`src/rtl/int_to_fp.sv`:
```
// int_to_fp: multi-cycle 32-bit integer (signed or unsigned) to IEEE-754
// binary32 converter, round-to-nearest-even. Normalisation shifts one bit
// per cycle, so latency depends on the leading-zero count of the magnitude
// (lz + 3 edges after start is sampled; 1 edge for a zero operand).
//
// Ports:
//   clk        rising-edge clock
//   reset      asynchronous active-low reset
//   a          integer operand, sampled with start in IDLE
//   is_signed  1: a is two's complement, 0: unsigned; sampled with a
//   start      conversion request, accepted only in IDLE
//   result     {sign, exp[7:0], mant[22:0]}, updated only when done is set
//   done       one-cycle pulse marking a new result
//   busy       high in every state except IDLE
module int_to_fp (
  input  logic        clk,
  input  logic        reset,
  input  logic [31:0] a,
  input  logic        is_signed,
  input  logic        start,
  output logic [31:0] result,
  output logic        done,
  output logic        busy
);

  typedef enum logic [1:0] {
    S_IDLE,
    S_ABS,
    S_NORM,
    S_ROUND
  } state_t;

  state_t      state_q, state_d;
  logic [31:0] mag_q, mag_d;
  logic        sgnin_q, sgnin_d;
  logic        sign_q, sign_d;
  logic [7:0]  exp_q, exp_d;
  logic [4:0]  cnt_q, cnt_d;
  logic [31:0] result_q, result_d;
  logic        done_q, done_d;

  logic [31:0] mag_abs;
  logic        round_up;
  logic [24:0] mant_sum;
  logic [7:0]  exp_rnd;

  // Two's complement negation; -2^31 maps onto itself, which is the
  // correct unsigned magnitude 0x80000000.
  assign mag_abs  = (sgnin_q & mag_q[31]) ? (~mag_q + 32'd1) : mag_q;

  // Nearest-even: guard set and (sticky or LSB of the kept mantissa).
  assign round_up = mag_q[7] & ((|mag_q[6:0]) | mag_q[8]);
  // Hidden bit included so a carry out of it lands in bit 24.
  assign mant_sum = {1'b0, mag_q[31:8]} + {24'd0, round_up};
  assign exp_rnd  = exp_q + {7'd0, mant_sum[24]};

  always_comb begin
    state_d  = state_q;
    mag_d    = mag_q;
    sgnin_d  = sgnin_q;
    sign_d   = sign_q;
    exp_d    = exp_q;
    cnt_d    = cnt_q;
    result_d = result_q;
    done_d   = 1'b0;

    unique case (state_q)
      S_IDLE: begin
        if (start) begin
          mag_d   = a;
          sgnin_d = is_signed;
          state_d = S_ABS;
        end
      end

      S_ABS: begin
        sign_d = sgnin_q & mag_q[31];
        mag_d  = mag_abs;
        exp_d  = 8'd158;
        cnt_d  = '0;
        if (mag_abs == '0) begin
          result_d = '0;
          done_d   = 1'b1;
          state_d  = S_IDLE;
        end else begin
          state_d = S_NORM;
        end
      end

      S_NORM: begin
        // A nonzero magnitude has its MSB set after at most 31 shifts,
        // so the counter bound is a backstop, not a functional exit.
        if (mag_q[31] || cnt_q == 5'd31) begin
          state_d = S_ROUND;
        end else begin
          mag_d = mag_q << 1;
          exp_d = exp_q - 8'd1;
          cnt_d = cnt_q + 5'd1;
        end
      end

      S_ROUND: begin
        result_d = {sign_q, exp_rnd, mant_sum[24] ? 23'd0 : mant_sum[22:0]};
        done_d   = 1'b1;
        state_d  = S_IDLE;
      end

      default: state_d = S_IDLE;
    endcase
  end

  always_ff @(posedge clk or negedge reset) begin
    if (!reset) begin
      state_q  <= S_IDLE;
      mag_q    <= '0;
      sgnin_q  <= 1'b0;
      sign_q   <= 1'b0;
      exp_q    <= '0;
      cnt_q    <= '0;
      result_q <= '0;
      done_q   <= 1'b0;
    end else begin
      state_q  <= state_d;
      mag_q    <= mag_d;
      sgnin_q  <= sgnin_d;
      sign_q   <= sign_d;
      exp_q    <= exp_d;
      cnt_q    <= cnt_d;
      result_q <= result_d;
      done_q   <= done_d;
    end
  end

  assign result = result_q;
  assign done   = done_q;
  assign busy   = (state_q != S_IDLE);

endmodule
```
`config.mk`:
```
export PLATFORM = asap7
export DESIGN_NAME = int_to_fp
export DESIGN_NICKNAME = d
export VERILOG_FILES = /design/src/rtl/int_to_fp.sv
export SDC_FILE = /design/constraint.sdc
export NUM_CORES = 1
export LEC_CHECK = 0
export ABC_AREA = 1
export BUFFER_PORTS_ARGS = -buffer_cell BUFx2_ASAP7_75t_R
export CORE_UTILIZATION = 40
export CORNER = TC
export CTS_CLUSTER_SIZE = 30
export DETAILED_ROUTE_END_ITERATION = 10
export PLACE_DENSITY = 0.6
export SLEW_MARGIN = 0
export SYNTH_ARGS = -nofsm -noshare
export SYNTH_HDL_FRONTEND = slang
export SYNTH_SLANG_ARGS = --single-unit
```
`constraint.sdc`:
```
# times in ps, capacitances in fF
create_clock -name clk -period 530 [get_ports clk]
set_clock_uncertainty 15 [all_clocks]
set_input_delay 79.5 -clock clk [delete_from_list [all_inputs] [get_ports clk]]
set_output_delay 79.5 -clock clk [all_outputs]
set_load 2 [all_outputs]
```
# Word-level counts from Yosys, hierarchy flattened
# Index checks and enable logic that the tools add are counted.
[word_totals]
output_inout_bits = 34
ff_bits = 82
[op_classes]
n_reduce_logical = 13
bitwise = 4
eq_ne = 8
add_sub_neg = 5
n_mux = 17
[ops]
columns = ["cell", "n"]
rows = [
  ["32-bit 2-to-1 mux", 4],
  ["32-bit one-hot mux with 3 select lines", 1],
  ["32-bit one-hot mux with 2 select lines", 1],
  ["32-bit by 1-bit adder with 32-bit output (second input constant)", 1],
  ["32-bit logical NOT", 1],
  ["32-bit inverter", 1],
  ["24-bit by 1-bit adder with 25-bit output", 1],
  ["23-bit 2-to-1 mux", 1],
  ["8-bit one-hot mux with 2 select lines", 1],
  ["5-bit one-hot mux with 2 select lines", 1],
  ["8-bit by 1-bit adder with 8-bit output", 1],
  ["8-bit 2-to-1 mux", 1],
  ["2-bit != test (second input constant)", 4],
  ["2-bit one-hot mux with 4 select lines", 1],
  ["2-bit AND reduction", 4],
  ["8-bit by 1-bit subtractor with 8-bit output (second input constant)", 1],
  ["7-bit OR reduction", 1],
  ["2-bit 2-to-1 mux", 3],
  ["2-bit nonzero test", 3],
  ["5-bit by 1-bit adder with 5-bit output (second input constant)", 1],
  ["5-bit == test (second input constant)", 1],
  ["5-bit 2-to-1 mux", 1],
  ["2-bit == test (second input constant)", 2],
  ["3-bit AND reduction", 1],
  ["other kinds (8)", 9],
]

# Logic depth before layout (Yosys ltp)
[logic_depth]
ltp_word = 6
ltp_mapped = 15

# Worst setup path after synthesis
# No wires, ideal clock.
[synth_timing]
path_kind = "register -> register"
start = "register mag_q[4]"
end = "register result_q[10] (netlist: result[10])"
slack_ps = 135.3
stages_incl_launch_ff = 13
period_less_slack_ps = 394.7
path_buffers = 1
required_ps = 488.1
t_arrival_ps = 352.8
cell_sequence = "DFFASRHQNx1 NAND2x1 NOR2x2 NAND3x2 OAI21x1 XOR2x2 NOR2x1 NAND2x1 NOR2x1 NAND2x1 OAI21x1 BUFx6f OAI21x1"
[synth_via]
elab_chain_cells = 6
elab_cells_between_ends = 12
classes_between = "add/sub (2); eq/ne (1); mux (3); bitwise (3); reduce/logical (3)"
[synth_lines]
columns = ["element", "line_no", "rtl"]
rows = [
  ["start: declaration", "34", "logic [31:0] mag_q, mag_d;"],
  ["start signal: assignment", "124", "mag_q <= mag_d;"],
  ["32-bit inverter / 7-bit OR reduction (equally long branches)", "49, 52", ""],
  ["32-bit by 1-bit adder with 32-bit output / 1-bit OR (equally long branches)", "49, 52", ""],
  ["32-bit 2-to-1 mux / 1-bit AND (equally long branches)", "49, 52", ""],
  ["32-bit logical NOT / 24-bit by 1-bit adder with 25-bit output (equally long branches)", "81, 54", ""],
  ["2-bit != test (no line) / 23-bit 2-to-1 mux (equally long branches)", "n/a", ""],
  ["2-bit AND reduction (no line) / 32-bit one-hot mux with 2 select lines (equally long branches)", "n/a", ""],
  ["end signal: assignment", "129", "result_q <= result_d;"],
  ["end: declaration", "39", "logic [31:0] result_q, result_d;"],
]
# Parallel ways exist; a longest one is shown, timed or not.
# A chain may end at the register's enable or synchronous reset.

# Worst setup path in the final report
[layout_timing]
start = "register mag_q[31]"
end = "register result_q[31] (netlist: result[31])"
[layout_via]
elab_chain_cells = 6
elab_cells_between_ends = 7
classes_between = "add/sub (1); eq/ne (1); mux (1); bitwise (2); reduce/logical (2)"
[layout_lines]
columns = ["element", "line_no", "rtl"]
rows = [
  ["32-bit inverter", "49", "assign mag_abs = (sgnin_q & mag_q[31]) ? (~mag_q + 32'd1) : mag_q;"],
  ["32-bit by 1-bit adder with 32-bit output", "49", ""],
  ["32-bit 2-to-1 mux *", "49", ""],
  ["32-bit logical NOT *", "81", "if (mag_abs == '0) begin"],
  ["2-bit != test (no line) *", "n/a", ""],
  ["2-bit AND reduction (no line) *", "n/a", ""],
]
# Mark *: on every way between the ends. The rest lies on a longest branch, timed or not.

==> key figures <==
Outcome
  – Status: complete, no violations

GRT
  – First-pass GRT wire length: 3.17 mm
  – Vias in the first global route: 6068
  – GR Util All Layers: 8.34%
  – Largest net degree at the start of global routing: 45
  – Overflow after GRT: 0

Clock tree
  – TritonCTS clock tree: built
  – CTS Buf Count: 9
  – Clock sink count: 82
  – Worst-Skew Late Latency: 66 ps
  – Setup bufs post-CTS: 0
  – H-tree levels: 3
  – Clock transition at path regs: 28 ps
  – PostCTS Resize Cnt: 0
  – Hold buffers post-CTS: 0
  – Max Root-Sink Buffers: 2
  – CTS Root Cell: BUFx4

STA
  – Slew headroom: 39.8%
  – Worst Max-Slew Pin Slew: 193 ps
  – Slew Limit Fails: 0
  – Min setup slack post-route: 67.9 ps
  – Fin Setup TNS: 0 ps
  – Unrepaired setup endpoints after global routing: false
  – Final period util: 87.2%
  – Fmax: 2160 MHz
  – Final count of negative-setup-slack endpoints: 0
  – Final min period: 462 ps
  – Final Hold Viols: 0

Die
  – DIE AREA: 295 sq um
  – Die width: 17.2 um
  – # IOs: 70
  – Chip height: 17.2 um
  – Core Region: 225 sq um
  – Placement row count: 55
  – Initial Utilization: 41.1%

Worst setup path
  – Max incr delay on CP: 87 ps
  – R2r startpoint: mag_q[31]$_DFFE_PN0P_
  – Reg2reg end: result[31]$_DFFE_PN0P_
  – Worst reg2reg path depth: 12
  – Crit-path slowest cell: DFFASRHQNx1
  – Critical-path cell list: NOR2x2 -> INVx2 -> AOI21x1 -> XOR2x2 -> NAND3x1 -> NOR2x1 -> NAND2x1 -> NOR2x1 -> NAND2x1 -> OAI21x1 -> BUFx3 -> OAI21x1
  – Flop-to-flop setup slack: 68 ps
  – Worst Setup End Kind: register
  – Maximum fanout along the worst path: 19
  – Crit path buffers/inverters: 2
  – Critical path arrival: 494 ps
  – Top delay family on crit path: simple AND/OR/NAND/NOR gates
  – Critical Path RT: 562 ps
  – Critical path launch point type: register
  – Type of the worst setup path: register to register

Detailed routing
  – Antenna Nets Post-Route: 0
  – Routed WL per cell: 2.06 um
  – Final WL: 2.01 mm
  – Drt initial violations: 122
  – Average vias per placed instance: 6.85
  – Detailed-route DRC error count: 0
  – Routed via count: 6693
  – Detailed Routing Iterations Pass 1: 4

Hold path
  – Hold path startpoint: a[0]
  – Worst Hold Class: input port to register
  – Hold Path End: mag_q[0]$_DFFE_PN0P_
  – Worst Hold Depth: 2

Synth
  – Syn avg cell area: 0.127 sq um
  – Sequential share of the synthesized area: 33.7%
  – Mapped Cells: 725
  – Flops & latches, synth: 82
  – Synth unique cells: 35
  – Most common flop cell mapped by yosys: DFFASRHQNx1
  – Yosys warns: 1
  – Post-Syn Area: 92.2 sq um
  – Synth async-reset ratio: 100%

Power and ir drop
  – Pwr per Cell Area: 14200 mW/mm^2
  – Leakage power: 66.4 nW
  – Total Power: 1.46 mW
  – VDD IR max: 0.00348 V

Cells and area
  – Commonest non-fill, non-tap cell in the layout: INVx1
  – Share of layout cells above drive strength 1: 22.4%
  – Area Growth Syn to Fin: 11.9%
  – Final net count: 898
  – Commonest cells after routing, fill and taps aside: INVx1 (108), DFFASRHQNx1 (82), TIEHIx1 (82)
  – Final std cells w/o fill: 977
  – Diodes inserted: 0

Placed design
  – Detailed placement HPWL: 1.54 mm
  – Post-place setup slack: 68.9 ps
  – Placed Cells: 961
  – GPL Wtd Cong: 0.548
  – Port Buffer Count: 69

Job
  – Max-cap violations: 0
through the flow:
step | instance area [sq um] | util [%] | hold slack [ps]
floorplan | 95.7 | - | 39.7
global placement | 101 | 45.2 | 41.4
detailed placement | 101 | 45.2 | 41.7
CTS | 103 | 45.9 | 15.3
global route | 103 | 45.9 | 11.9
finish | 103 | 45.9 | 16.1
where the power goes:
| part | switching [mW] | internal, mW | leakage, nW |
|---|---|---|---|
| logic | 0.532 | 0.405 | 50.3 |
| clock network | 0.0690 | 0.0480 | 2.09 |
| registers | 0.117 | 0.293 | 14.0 |
| total | 0.718 | 0.746 | 66.4 |
worst max path at each step:
stage / startpoint / end / slack, ps / cells past startpoint
after floorplan: mag_q[4]$_DFFE_PN0P_ / result[10]$_DFFE_PN0P_ / 135 / 12
after global placement: mag_q[31]$_DFFE_PN0P_ / result[31]$_DFFE_PN0P_ / 76 / 12
after detailed placement: mag_q[31]$_DFFE_PN0P_ / result[31]$_DFFE_PN0P_ / 69 / 12
after CTS: mag_q[31]$_DFFE_PN0P_ / result[0]$_DFFE_PN0P_ / 71 / 12
after global routing: mag_q[31]$_DFFE_PN0P_ / result[31]$_DFFE_PN0P_ / 49 / 12
final: mag_q[31]$_DFFE_PN0P_ / result[31]$_DFFE_PN0P_ / 68 / 12
routing by layer:
metal | GRT usage, % | vias up | routed length (um) | part of all wire (%)
M2 | 21.0 | 3703 | 854 | 42
M3 | 15.8 | 354 | 942 | 47
M6 | 0 | 0 | 0 | 0
M4 | 1.92 | 48 | 168 | 8.3
M7 | 0 | - | 0 | 0
M1 | - | 2588 | - | -
M5 | 2.01 | 0 | 49 | 2.4
cells in the mapped netlist (2+ instances only):
cell type / number / area [sq um]
NAND2x1: 76 / 6.65
AOI21x1: 17 / 1.98
AND3x1: 30 / 2.62
NOR2x2: 6 / 0.875
AND4x1: 4 / 0.408
OR3x1: 18 / 1.57
NAND3x1: 16 / 2.57
OR2x2: 2 / 0.175
AO32x1: 3 / 0.350
OAI21x1: 62 / 7.23
AND2x2: 32 / 2.80
BUFx4f: 3 / 0.350
BUFx3: 7 / 0.612
BUFx6f: 6 / 0.875
XOR2x2: 19 / 3.05
AO21x1: 65 / 5.69
AOI22x1: 2 / 0.292
AOI221x1: 2 / 0.408
INVx2: 2 / 0.117
NOR3x1: 5 / 0.802
AO221x1: 19 / 2.77
AO22x1: 22 / 2.89
OA21x2: 24 / 2.45
DFFASRHQNx1: 82 / 31.1
BUFx12f: 2 / 0.525
NOR2x1: 59 / 5.16
BUFx2: 21 / 1.53
NAND2x2: 5 / 0.729
INVx1: 108 / 4.72
cell families (layout without fill, tap and decap cells):
kind of cell,count (synthesis),after routing,synth area share [%]
buf+inv,150,211,9.60
other cells,1,82,0.0475
xor+xnor,20,20,3.50
flops,82,82,33.7
compound gates,218,218,26.4
simple gates,254,254,26.7
sequential cells by signal, indices dropped and copies added, names as in the netlist:
register,count
mag_q,32
result,32
exp_q,8
cnt_q,5
state_q,2
done,1
sgnin_q,1
sign_q,1
layout make-up:
type	count	area (sq um)
Tap cell	110	3.21
Inverter	110	4.84
Multi-Input combinational cell	492	52.2
Clock buffer	11	1.27
Tie cell	82	3.59
Timing Repair Buffer	85	6.49
Fill cell	1281	121
Clock inverter	5	0.452
Sequential cell	82	31.1
No activity file was read; power rests on OpenSTA's default activity.
